**src/rtl/param_mux_rr_if.sv**
```systemverilog
// Handshake bundle between N producers, the shared mux and its single consumer.
// The producer/consumer side takes the master modport, the mux takes the slave modport.
interface param_mux_rr_if #(
    parameter int WIDTH = 4,
    parameter int NCH   = 4
);
    localparam int SELW = $clog2(NCH);

    logic [NCH*WIDTH-1:0] in_data;
    logic [NCH-1:0]       in_valid;
    logic [NCH-1:0]       in_ready;
    logic                 mode;
    logic [SELW-1:0]      sel;
    logic [WIDTH-1:0]     out_data;
    logic                 out_valid;
    logic                 out_ready;
    logic [SELW-1:0]      out_ch;

    modport master (
        output in_data, in_valid, mode, sel, out_ready,
        input  in_ready, out_data, out_valid, out_ch
    );

    modport slave (
        input  in_data, in_valid, mode, sel, out_ready,
        output in_ready, out_data, out_valid, out_ch
    );
endinterface

```
**src/rtl/param_mux_rr.sv**
```systemverilog
// N-channel registered mux with valid/ready on every port; manual select or
// round-robin arbitration feeding a single-entry output register.
module param_mux_rr #(
    parameter int WIDTH = 4,
    parameter int NCH   = 4
) (
    input logic           clk,
    input logic           rst,
    param_mux_rr_if.slave bus
);
    localparam int SELW = $clog2(NCH);

    typedef enum logic {
        EMPTY = 1'b0,
        FULL  = 1'b1
    } state_t;

    state_t            state_reg, state_next;
    logic [WIDTH-1:0]  data_reg, data_next;
    logic [SELW-1:0]   ch_reg, ch_next;
    logic [SELW-1:0]   last_ch_reg, last_ch_next;

    logic [WIDTH-1:0]  ch_data [NCH];
    logic [NCH-1:0]    man_hit;
    logic              man_valid;
    logic              rr_valid;
    logic [SELW-1:0]   rr_idx;
    logic              grant_valid;
    logic [SELW-1:0]   grant_idx;
    logic              load;

    // Unpack channels; an out-of-range sel matches no channel and never grants.
    for (genvar gi = 0; gi < NCH; gi++) begin : g_chan
        assign ch_data[gi] = bus.in_data[gi*WIDTH +: WIDTH];
        assign man_hit[gi] = bus.in_valid[gi] && (bus.sel == SELW'(gi));
    end

    assign man_valid = |man_hit;

    // Walk offsets from farthest to nearest so the nearest valid channel after
    // last_ch wins without needing an early exit.
    always_comb begin
        int              idx;
        logic [SELW-1:0] idx_s;
        rr_valid = 1'b0;
        rr_idx   = '0;
        idx      = 0;
        idx_s    = '0;
        for (int k = NCH; k >= 1; k--) begin
            idx   = (int'(last_ch_reg) + k) % NCH;
            idx_s = SELW'(idx);
            if (bus.in_valid[idx_s]) begin
                rr_valid = 1'b1;
                rr_idx   = idx_s;
            end
        end
    end

    assign grant_valid = bus.mode ? rr_valid : man_valid;
    assign grant_idx   = bus.mode ? rr_idx   : bus.sel;
    assign load        = (state_reg == EMPTY) || bus.out_ready;

    // in_ready is only ever raised when the word is actually taken this edge.
    for (genvar gi = 0; gi < NCH; gi++) begin : g_ready
        assign bus.in_ready[gi] = !rst && load && grant_valid && (grant_idx == SELW'(gi));
    end

    always_comb begin
        state_next   = state_reg;
        data_next    = data_reg;
        ch_next      = ch_reg;
        last_ch_next = last_ch_reg;
        if (load) begin
            if (grant_valid) begin
                state_next   = FULL;
                data_next    = ch_data[grant_idx];
                ch_next      = grant_idx;
                last_ch_next = grant_idx;
            end else begin
                state_next   = EMPTY;
            end
        end
    end

    always_ff @(posedge clk or posedge rst) begin
        if (rst) begin
            state_reg   <= EMPTY;
            data_reg    <= '0;
            ch_reg      <= '0;
            last_ch_reg <= SELW'(NCH - 1);
        end else begin
            state_reg   <= state_next;
            data_reg    <= data_next;
            ch_reg      <= ch_next;
            last_ch_reg <= last_ch_next;
        end
    end

    assign bus.out_valid = (state_reg == FULL);
    assign bus.out_data  = data_reg;
    assign bus.out_ch    = ch_reg;
endmodule

```
**src/flat_wrapper.sv**
```systemverilog
// flat-port wrapper written by rule: the top's interface ports become plain ports
module param_mux_rr_flat 
#(
    parameter int WIDTH = 4,
    parameter int NCH   = 4
)
  (clk, rst, bus_in_data, bus_in_valid, bus_mode, bus_sel, bus_out_ready, bus_in_ready, bus_out_data, bus_out_valid, bus_out_ch);
  param_mux_rr_if #(.WIDTH(WIDTH), .NCH(NCH)) bus_i ();
  input logic clk;
  input logic rst;
  input wire logic [$bits(bus_i.in_data)-1:0] bus_in_data;
  input wire logic [$bits(bus_i.in_valid)-1:0] bus_in_valid;
  input wire logic [$bits(bus_i.mode)-1:0] bus_mode;
  input wire logic [$bits(bus_i.sel)-1:0] bus_sel;
  input wire logic [$bits(bus_i.out_ready)-1:0] bus_out_ready;
  output wire logic [$bits(bus_i.in_ready)-1:0] bus_in_ready;
  output wire logic [$bits(bus_i.out_data)-1:0] bus_out_data;
  output wire logic [$bits(bus_i.out_valid)-1:0] bus_out_valid;
  output wire logic [$bits(bus_i.out_ch)-1:0] bus_out_ch;
  assign bus_i.in_data = bus_in_data;
  assign bus_i.in_valid = bus_in_valid;
  assign bus_i.mode = bus_mode;
  assign bus_i.sel = bus_sel;
  assign bus_i.out_ready = bus_out_ready;
  assign bus_in_ready = bus_i.in_ready;
  assign bus_out_data = bus_i.out_data;
  assign bus_out_valid = bus_i.out_valid;
  assign bus_out_ch = bus_i.out_ch;
  param_mux_rr #(.WIDTH(WIDTH), .NCH(NCH)) u_core (.clk(clk), .rst(rst), .bus(bus_i));
endmodule
```
**config.mk**
```make
export PLATFORM = asap7
export DESIGN_NAME = param_mux_rr_flat
export DESIGN_NICKNAME = d
export VERILOG_FILES = /design/src/rtl/param_mux_rr_if.sv /design/src/rtl/param_mux_rr.sv /design/src/flat_wrapper.sv
export SDC_FILE = /design/constraint.sdc
export NUM_CORES = 1
export LEC_CHECK = 0
export ABC_AREA = 1
export BUFFER_PORTS_ARGS = -buffer_cell BUFx2_ASAP7_75t_R
export CAP_MARGIN = 20
export CORE_MARGIN = 1
export CORE_UTILIZATION = 25
export CORNER = BC
export CTS_BUF_LIST = BUFx2_ASAP7_75t_R BUFx4_ASAP7_75t_R BUFx8_ASAP7_75t_R
export DETAILED_ROUTE_END_ITERATION = 8
export GPL_ROUTABILITY_DRIVEN = 1
export SYNTH_ARGS = -nofsm -noshare
export SYNTH_HDL_FRONTEND = slang
export SYNTH_SLANG_ARGS = --single-unit
```
**constraint.sdc**
```tcl
# times in ps, capacitances in fF
create_clock -name clk -period 460 [get_ports clk]
set_clock_uncertainty 15 [all_clocks]
set_input_delay 92 -clock clk [delete_from_list [all_inputs] [get_ports clk]]
set_output_delay 92 -clock clk [all_outputs]
set_load 0.5 [all_outputs]
```
## Word level (Yosys, flattened, before mapping)

Index checks and enable logic that the tools add are counted.

| word-level totals | value |
|---|---|
| bits of input ports | 26 |
| logic and storage cells | 59 |
| register bits after elaboration | 9 |
| output and inout bits | 11 |

| cells by class | value |
|---|---|
| add/sub/neg operators | 4 |
| equal/unequal tests | 6 |
| muxes and demuxes | 22 |
| $lt $le $gt $ge | 5 |
| reductions and logical operators | 16 |
| bitwise operators | 2 |

Operators with widths:

| operator | number |
|---|---|
| 2-bit by 3-bit less-than comparator with 1-bit output (second input constant) | 4 |
| 1-bit logical AND | 10 |
| 1-bit two-way mux | 10 |
| 2-bit two-way mux | 5 |
| 1-bit binary-select mux with 2-bit select | 4 |
| 4-bit binary-select mux with 2-bit select | 1 |
| 2-bit equality test (second input constant) | 4 |
| 4-bit two-way mux | 2 |
| 2-bit by 1-bit adder with 2-bit output (second input constant) | 2 |
| 2-bit adder (second input constant) | 2 |
| 2-bit by 1-bit equality test with 1-bit output (second input constant) | 2 |
| 2-bit logical NOT | 2 |
| 4-bit OR reduction | 1 |
| 3-bit >= comparator (second input constant) | 1 |
| 2-bit inverter with 3-bit output | 1 |
| 2-bit AND reduction | 1 |
| 1-bit logical NOT | 1 |
| 1-bit logical OR | 1 |
| 1-bit inverter | 1 |

## Logic depth before layout (Yosys ltp)

Gate-level depths: netlist of run 1.

| logic depth | value |
|---|---|
| depth in word-level cells | 12 |
| mapped depth | 13 |
| gate-level depth less buffers | 12 |

## Worst setup path before layout of run 1

OpenSTA, ideal clock, no wires.

| path | value |
|---|---|
| path type | input-to-output |
| start | in bus_in_valid[0] |
| end | out bus_in_ready[3] |
| required time | 353.0 ps |
| data arrival time | 238.7 ps |
| buffers on the path | 0 |
| cell stages on the path | 9 |
| setup slack | 114.3 ps |
| cells stage by stage | INVx1 NOR2x1 OAI21x1 NAND2x1 INVx1 OAI21x1 OAI21x1 AND3x1 AND3x1 |

| between the ends | value |
|---|---|
| longest elaborated chain between the ends | 9 |
| elaborated cells between the ends (all ways) | 23 |
| those cells by class | eq/ne (1); mux (18); reduce/logical (4) |

RTL lines:

| item | RTL line | RTL |
|---|---|---|
| start: declaration | flat_wrapper.sv:12 | `input wire logic [$bits(bus_i.in_valid)-1:0] bus_in_valid;` |
| 1-bit binary-select mux with 2-bit select | param_mux_rr.sv:52 | `if (bus.in_valid[idx_s]) begin` |
| 1-bit two-way mux (implied by the code) | param_mux_rr.sv:52 |  |
| 2-bit two-way mux or 1-bit two-way mux (tied branches) (4 in a row) | param_mux_rr.sv:52 |  |
| 2-bit two-way mux or 1-bit two-way mux (tied branches) | param_mux_rr.sv:60, param_mux_rr.sv:59 |  |
| 2-bit equality test or 1-bit logical AND (tied branches) | param_mux_rr.sv:65 | `assign bus.in_ready[gi] = !rst && load && grant_valid && (grant_idx == SELW'(gi));` |
| 1-bit logical AND * | param_mux_rr.sv:65 |  |
| end: declaration | flat_wrapper.sv:16 | `output wire logic [$bits(bus_i.in_ready)-1:0] bus_in_ready;` |

Every way passes the cells marked *; elsewhere a longest branch is shown, timed or not. The select of a mux whose other input is x is not followed.

## Final worst setup path of run 1

| path | value |
|---|---|
| start | reg u_core.last_ch_reg[0] |
| end | out bus_in_ready[0] |

| between the ends | value |
|---|---|
| longest elaborated chain between the ends | 10 |
| elaborated cells between the ends (all ways) | 25 |
| those cells by class | add/sub (4); mux (18); reduce/logical (3) |

RTL lines:

| item | RTL line | RTL |
|---|---|---|
| start: declaration | param_mux_rr.sv:21 | `logic [SELW-1:0] last_ch_reg, last_ch_next;` |
| start signal: assignment | param_mux_rr.sv:90 | `last_ch_reg <= SELW'(NCH - 1);` |
| start signal: assignment | param_mux_rr.sv:95 | `last_ch_reg <= last_ch_next;` |
| 2-bit by 1-bit adder with 2-bit output | param_mux_rr.sv:50 | `idx = (int'(last_ch_reg) + k) % NCH;` |
| 1-bit binary-select mux with 2-bit select | param_mux_rr.sv:52 |  |
| 1-bit two-way mux (implied by the code) | param_mux_rr.sv:52 |  |
| 2-bit two-way mux or 1-bit two-way mux (tied branches) (4 in a row) | param_mux_rr.sv:52 |  |
| 2-bit two-way mux or 1-bit two-way mux (tied branches) | param_mux_rr.sv:60, param_mux_rr.sv:59 |  |
| 2-bit logical NOT or 1-bit logical AND (tied branches) | param_mux_rr.sv:65 |  |
| 1-bit logical AND * | param_mux_rr.sv:65 |  |

Marks and branches as above.

==> results.cfg, run 1 <==
[routing]
drtPass1Iterations = 3
vias_per_cell = 5.20
route.detailed.wl_per_inst_microns = 1.34
routed_wl_microns = 315
m4_length_microns = 24
drt_iter0_drc = 7
drcViolationCount = 0
routed-wl-m3_microns = 143
via_count = 1223
wl_m2_microns = 132
ant_nets = 0

[critical_path]
crit_required_ps = 353
endpoint = bus_in_ready[0]
cp-end-kind = output port
arrival_ps = 308
crit_chain = NAND2x1 > AOI21x1 > NOR2x2 > NAND2x1 > INVx1 > OAI21x1 > AOI21x1 > NOR2x2 > NOR2x1 > AND3x1 > BUFx2
r2r-end = u_core.bus.out_data[2]$_DFFE_PP0P_
startpoint_type = register
crit_type = register to output port
slowest_stage = DFFASRHQNx1
worstRegToRegCells = 10
crit_start = u_core.last_ch_reg[0]$_DFFE_PP1P_
critPathMaxStageDelay_ps = 81
crit_path_max_fanout = 10
reg2reg_slack_ps = 162
rr_startpoint = u_core.last_ch_reg[0]$_DFFE_PP1P_

[global_route]
grt_use_total_pct = 4.23
overflow = 0
grt_start_max_net_pins = 14
grt_pass1_vias = 1213
grt_pass1_wl_microns = 546

[logic_synthesis]
syn_avg_cell_area_sq_um = 0.117
synth_area_leaders = DFFASRHQNx1 (22%), AOI21x1 (14%), OAI21x1 (11%), NAND2x1 (7.9%), NAND3x1 (6.2%)
ys_warn_count = 1
synth_top_area_share_pct = 22.1
yosys.area.top_type = DFFASRHQNx1
seq_area_frac_synth_pct = 22.1
ys_ff_latch = 9
yosys.cell_types.count = 25
syn_inst = 132
synth_area_sq_um = 15.4

[timing]
tightest_slew_ps = 99.4
rsz0062_at_grt = false
slew_headroom_pct = 68.9
maxClockFrequency_mhz = 2410
timing.final.crit_share_pct = 90.2
finalSetupTns_ps = 0
drv_slew = 0
fin_ws_ps = 44.9
min_period_ps = 415
setup_viol = 0
hold_viol = 0

[clock_network]
cts-resized-gates = 0
cts_setup_buffers = 0
tritoncts = built
ctsLongestPathBuffers = 2
clk_latency_ps = 29
root_buffer = BUFx2
cts_inserted_buffers = 3
cts.sink_count = 9
ctsHoldBuffers = 0
cts_max_level = 1
clk_pin_slew_ps = 15

[placement]
port_buffers = 36
place_congestion = 0.515
dpl.hpwl_microns = 271
post-place-ws_ps = 63.9
dpl_cell_area_sq_um = 19.8

[run_status]
status = finished, final reports clean

[floorplanning]
start_util_pct = 26.1
boundaryPins = 37
dieArea_sq_um = 97.2
core_sq_um = 59.2
rows = 28
die_h_microns = 9.86
die_x_microns = 9.86

[cells_and_area]
finalInstanceArea_sq_um = 20.1
largest_reg_flops = 4
diodes = 0
final_core_util_pct = 33.9
area_growth_pct = 30.1
drive_gt1_share_pct = 33.5
final_cell_mix = BUFx2 (40), INVx1 (21), AOI21x1 (19)
mostFrequentLayoutCell = BUFx2
fin_nets = 206

[power_and_ir_drop]
p_per_area_mw_per_mm2 = 16800
peakVddDrop_v = 0.00231
total_power_uw = 337
p_leak_uw = 0.00996

[min_path]
hold_path_class = register to register
worstHoldPathCells = 3

[job]
cap_violations = 0
==> worst min path at each step <==
stage / slack (ps) / end / startpoint
after global routing: 35 / u_core.bus.out_ch[1]$_DFFE_PP0P_ / u_core.bus.out_ch[1]$_DFFE_PP0P_
final: 33 / u_core.bus.out_data[2]$_DFFE_PP0P_ / u_core.bus.out_data[2]$_DFFE_PP0P_
after global placement: 33 / u_core.bus.out_data[2]$_DFFE_PP0P_ / u_core.bus.out_data[2]$_DFFE_PP0P_
after CTS: 33 / u_core.bus.out_data[2]$_DFFE_PP0P_ / u_core.bus.out_data[2]$_DFFE_PP0P_
after floorplan: 32 / u_core.bus.out_data[0]$_DFFE_PP0P_ / u_core.bus.out_data[0]$_DFFE_PP0P_
after detailed placement: 33 / u_core.bus.out_data[2]$_DFFE_PP0P_ / u_core.bus.out_data[2]$_DFFE_PP0P_
==> layer usage <==
metal / vias up / global-route usage [%] / part of all wire (%)
M7: - / 0 / 0
M6: 0 / 0 / 0
M5: 0 / 1.39 / 4.4
M4: 21 / 1.87 / 7.6
M3: 55 / 7.49 / 45
M2: 633 / 9.98 / 42
M1: 514 / - / -
==> layout make-up <==
class,instances,area (sq um)
clock buffers,4,0.292
fillers,329,39.1
inverters,24,1.12
multi-input cells,95,10.4
flip-flops and latches,9,3.41
well taps,56,1.63
tie cells,9,0.394
repair buffers,38,2.80
==> power breakdown <==
| group | internal, uW | switching, uW | leakage (uW) |
|---|---|---|---|
| Sequential | 48.9 | 16.9 | 0.00105 |
| Clock | 11.5 | 10.9 | 0.000174 |
| Combinational | 97.0 | 152 | 0.00874 |
==> per-stage QoR <==
step	cells	hold slack [ps]
floorplan	140	31.5
global placement	231	32.8
detailed placement	231	32.7
CTS	235	33.3
global route	235	35.1
finish	235	32.8
==> cells in the mapped netlist, drive strengths merged <==
library cell	number
TIEHI	1
AOI21	19
OAI21	15
AO21	9
AND3	3
AND2	4
NOR2	12
INV	24
NAND2	17
OA21	3
XNOR2	1
XOR2	1
AND4	3
NAND3	6
OR4	1
DFFASRHQN	9
AOI211	1
BUF	3
==> cell families (layout without fill, tap and decap cells) <==
group                     after synthesis  after routing  synth area share [%]
other                                   1              9                 0.283
and+or+nand+nor                        46             46                  31.2
AOI/OAI and AO/OA                      47             47                  34.2
xor gates and xnor gates                2              2                  2.27
buffers and inverters                  27             66                  10.0
DFF                                     9              9                  22.1
==> critical path, delay by kind of cell, from the launching register on <==
kind,cells,cell delay [ps]
AO/OA/AOI/OAI,3,60
buffers and inverters,2,23
flip-flops,1,81
AND/OR/NAND/NOR,6,109
(Power assumes the default switching activity.)
==> run 2: changes to the inputs <==
GPL_TIMING_DRIVEN = 0   (was not set)
==> results.cfg, run 2 (same netlist as run 1, synthesis figures left out) <==
[routing]
routed_wl_microns = 314
wl_m2_microns = 130
drtPass1Iterations = 2
routed-wl-m3_microns = 134
drcViolationCount = 0
ant_nets = 0
vias_per_cell = 5.36
drt_iter0_drc = 9
m4_length_microns = 33
route.detailed.wl_per_inst_microns = 1.33
via_count = 1264

[timing]
maxClockFrequency_mhz = 2550
setup_viol = 0
min_period_ps = 393
rsz0062_at_grt = false
tightest_slew_ps = 80.1
timing.final.crit_share_pct = 85.4
finalSetupTns_ps = 0
slew_headroom_pct = 75.0
hold_ws_ps = 33.1
drv_slew = 0
fin_ws_ps = 67.1
hold_viol = 0

[clock_network]
cts_setup_buffers = 0
ctsLongestPathBuffers = 2
tritoncts = built
cts_inserted_buffers = 3
root_buffer = BUFx2
clk_pin_slew_ps = 13
cts.sink_count = 9
cts-resized-gates = 0
clk_latency_ps = 28
cts_max_level = 1
ctsHoldBuffers = 0

[critical_path]
crit_type = input port to output port
cp-end-kind = output port
arrival_ps = 286
reg2reg_slack_ps = 195
startpoint_type = input port
crit_path_max_fanout = 7
crit_required_ps = 353
r2r-end = u_core.bus.out_data[2]$_DFFE_PP0P_
worstRegToRegCells = 11
rr_startpoint = u_core.last_ch_reg[0]$_DFFE_PP1P_

[job]
cap_violations = 0

[cells_and_area]
final_cell_mix = BUFx2 (41), INVx1 (21), AOI21x1 (19)
drive_gt1_share_pct = 33.9
fillers = 302
diodes = 0
mostFrequentLayoutCell = BUFx2
final_core_util_pct = 34.4
largest_reg_flops = 4
area_growth_pct = 31.7
fin_nets = 207

[floorplanning]
die_h_microns = 9.86
rows = 28
die_x_microns = 9.86
start_util_pct = 26.1
core_sq_um = 59.2
dieArea_sq_um = 97.2
boundaryPins = 37

[global_route]
grt_pass1_wl_microns = 544
overflow = 0
globalRoutem2Util_pct = 9.99
globalRoutem4Util_pct = 2.25
grt-busiest-layer = M2
grt_use_total_pct = 4.21
grt_start_max_net_pins = 14
grt_pass1_vias = 1228
m3_usage_pct = 7.04

[placement]
post-place-ws_ps = 67.8
place_congestion = 0.507
dpl.hpwl_microns = 266
port_buffers = 36

[min_path]
worstHoldPathCells = 3
holdPathEnd = u_core.bus.out_data[0]$_DFFE_PP0P_
hold_path_class = register to register
worstHoldStart = u_core.bus.out_data[0]$_DFFE_PP0P_

[run_status]
status = finished, final reports clean

[power_and_ir_drop]
peakVddDrop_v = 0.00266
p_leak_uw = 0.0102
total_power_uw = 344
p_per_area_mw_per_mm2 = 16900
run 2: cell types whose count changed in the layout (fill, tap and decap cells not counted):
cell / before / now
BUFx12f: 0 / 1
BUFx2: 40 / 41
BUFx3: 2 / 1
run 2: final cells by class:
type                       count  area, sq um  share of cell area, %
tap                           56         1.63                   8.03
timing repair buffer          36         2.62                   12.9
inverter                      24         1.12                   5.52
buffer                         3        0.423                   2.08
sequential                     9         3.41                   16.8
multi-input combinational     95         10.4                   51.3
tie                            9        0.394                   1.94
clock buffer                   4        0.292                   1.43
run 2: layer usage:
metal / vias to the layer above / part of all wire, %
M3: 66 / 43
M5: 0 / 5.1
M4: 21 / 11
M1: 518 / -
M7: - / 0
M2: 659 / 41
M6: 0 / 0
run 2: through the flow:
stage               std cells  instance area, sq um
floorplan                 140                  15.8
global route              236                  20.3
finish                    236                  20.3
detailed placement        232                  20.0
global placement          232                  20.0
CTS                       236                  20.3
run 2: worst max-delay path by stage:
stage | startpoint | end | slack, ps | depth (start not counted)
3_5_place_dp | bus_in_valid[3] | bus_in_ready[0] | 68 | 11
4_1_cts | bus_in_valid[3] | bus_in_ready[0] | 67 | 11
5_1_grt | bus_in_valid[3] | bus_in_ready[0] | 58 | 11
3_3_place_gp | bus_in_valid[3] | bus_in_ready[0] | 68 | 11
6_report | bus_in_valid[3] | bus_in_ready[0] | 67 | 11
2_1_floorplan | bus_in_valid[0] | bus_in_ready[3] | 114 | 9
run 2: where the power goes:
part	switching, uW	internal, uW	leakage [uW]	total [uW]
Clock	10.1	11.5	0.000174	21.6
Combinational	165	103	0.00896	268
Sequential	4.97	48.9	0.00105	53.9
Total	181	163	0.0102	344
run 2: critical path: stages:
cell and delay (ps):
BUFx2 17, NAND2x2 9, OAI21x1 17, NAND2x1 14, NAND2x1 13, AO21x2 24
AOI21x1 32, NOR2x2 19, NOR2x1 15, AND3x1 19, BUFx2 13
==> run 3: changes to the inputs <==
RECOVER_POWER = 100   (was not set)
SLEW_MARGIN = 5   (was not set)
==> results.cfg, run 3 (same netlist as run 1, synthesis figures left out) <==
[placement]
port_buffers = 36
place_congestion = 0.507
dpl.hpwl_microns = 266

[clock_network]
tritoncts = built
cts_setup_buffers = 0
root_buffer = BUFx2
cts_max_level = 1
ctsLongestPathBuffers = 2
clk_pin_slew_ps = 13
clk_latency_ps = 28
cts.sink_count = 9
ctsHoldBuffers = 0
cts-resized-gates = 0
cts_inserted_buffers = 3

[timing]
tightest_slew_ps = 80.1
min_period_ps = 395
slew_headroom_pct = 75.0
rsz0062_at_grt = false
hold_viol = 0
finalSetupTns_ps = 0
timing.final.crit_share_pct = 85.8
maxClockFrequency_mhz = 2530
setup_viol = 0
drv_slew = 0

[critical_path]
reg2reg_slack_ps = 196
cp-end-kind = output port
crit_type = input port to output port
critPathBufInv = 2
r2r-end = u_core.bus.out_data[2]$_DFFE_PP0P_
cp_top_family = simple AND/OR/NAND/NOR gates
slowest_stage = AOI21x1
crit_path_max_fanout = 7
arrival_ps = 288
crit_chain = BUFx2 > NAND2x2 > OAI21x1 > NAND2x1 > NAND2x1 > AO21x1 > AOI21x1 > NOR2x2 > NOR2x1 > AND3x1 > BUFx2
worstRegToRegCells = 11
critPathMaxStageDelay_ps = 34
startpoint_type = input port
crit_required_ps = 353
rr_startpoint = u_core.last_ch_reg[0]$_DFFE_PP1P_

[floorplanning]
start_util_pct = 26.1
boundaryPins = 37
rows = 28
die_x_microns = 9.86
dieArea_sq_um = 97.2
core_sq_um = 59.2
die_h_microns = 9.86

[routing]
drt_iter0_drc = 10
routed_wl_microns = 313
drtPass1Iterations = 2
drcViolationCount = 0
route.detailed.wl_per_inst_microns = 1.33
vias_per_cell = 5.33
via_count = 1257
routed-wl-m3_microns = 134
wl_m2_microns = 130
m4_length_microns = 33
ant_nets = 0

[power_and_ir_drop]
peakVddDrop_v = 0.00265
p_leak_uw = 0.0102
p_per_area_mw_per_mm2 = 16900

[min_path]
worstHoldPathCells = 3
worstHoldStart = u_core.bus.out_data[0]$_DFFE_PP0P_
hold_path_class = register to register
holdPathEnd = u_core.bus.out_data[0]$_DFFE_PP0P_

[cells_and_area]
fillers = 303
drive_gt1_share_pct = 33.3
diodes = 0
fin_nets = 207
final_cell_mix = BUFx2 (41), INVx1 (21), AOI21x1 (19)
largest_reg_flops = 4
mostFrequentLayoutCell = BUFx2
area_growth_pct = 31.6
final_core_util_pct = 34.3

[job]
cap_violations = 0

[global_route]
overflow = 0
grt_use_total_pct = 4.21
grt_pass1_vias = 1228
grt_start_max_net_pins = 14
grt_pass1_wl_microns = 544

[run_status]
status = finished, final reports clean
[run 3: where the power goes]
group	switching [uW]	internal [uW]	leakage, uW	total [uW]
registers	4.97	48.9	0.00105	53.9
clock network	10.1	11.5	0.000174	21.6
logic	165	102	0.00894	268
total	180	163	0.0102	343
[run 3: area by class of cell]
class	count	area, sq um	area share (%)
multi-input combinational	95	10.4	51.3
sequential	9	3.41	16.8
tie	9	0.394	1.94
timing repair buffer	36	2.62	12.9
inverter	24	1.12	5.52
clock buffer	4	0.292	1.43
buffer	3	0.423	2.08
tap	56	1.63	8.03
[run 3: worst max-delay path by stage]
stage | end | cells past startpoint | from
CTS | bus_in_ready[0] | 11 | bus_in_valid[3]
detailed placement | bus_in_ready[0] | 11 | bus_in_valid[3]
finish | bus_in_ready[0] | 11 | bus_in_valid[3]
global placement | bus_in_ready[0] | 11 | bus_in_valid[3]
floorplan | bus_in_ready[3] | 9 | bus_in_valid[0]
global route | bus_in_ready[0] | 11 | bus_in_valid[3]
[run 3: metrics by stage]
step	total power [uW]	cell area (sq um)	std cells	hold slack, ps	worst slack, ps
final	343	20.3	236	33.1	65.1
after global routing	360	20.3	236	35.3	55.6
after CTS	347	20.3	236	33.5	67.4
after detailed placement	325	20.0	232	32.9	67.8
after global placement	325	20.0	232	33.0	68.4
after floorplan	286	15.8	140	31.5	114
[run 3: routing by layer]
layer / vias to the layer above / global-route usage, % / part of all wire (%)
M7: - / 0 / 0
M6: 0 / 0 / 0
M1: 518 / - / -
M4: 21 / 2.25 / 11
M2: 652 / 9.99 / 42
M5: 0 / 1.47 / 5.1
M3: 66 / 7.04 / 43
[run 3: tightest hold or removal path: cells and delay by family (launching register included)]
kind	cells	cell delay [ps]
buffers and inverters	1	8
flip-flops	1	38
AO/OA/AOI/OAI	1	6
AND/OR/NAND/NOR	1	8
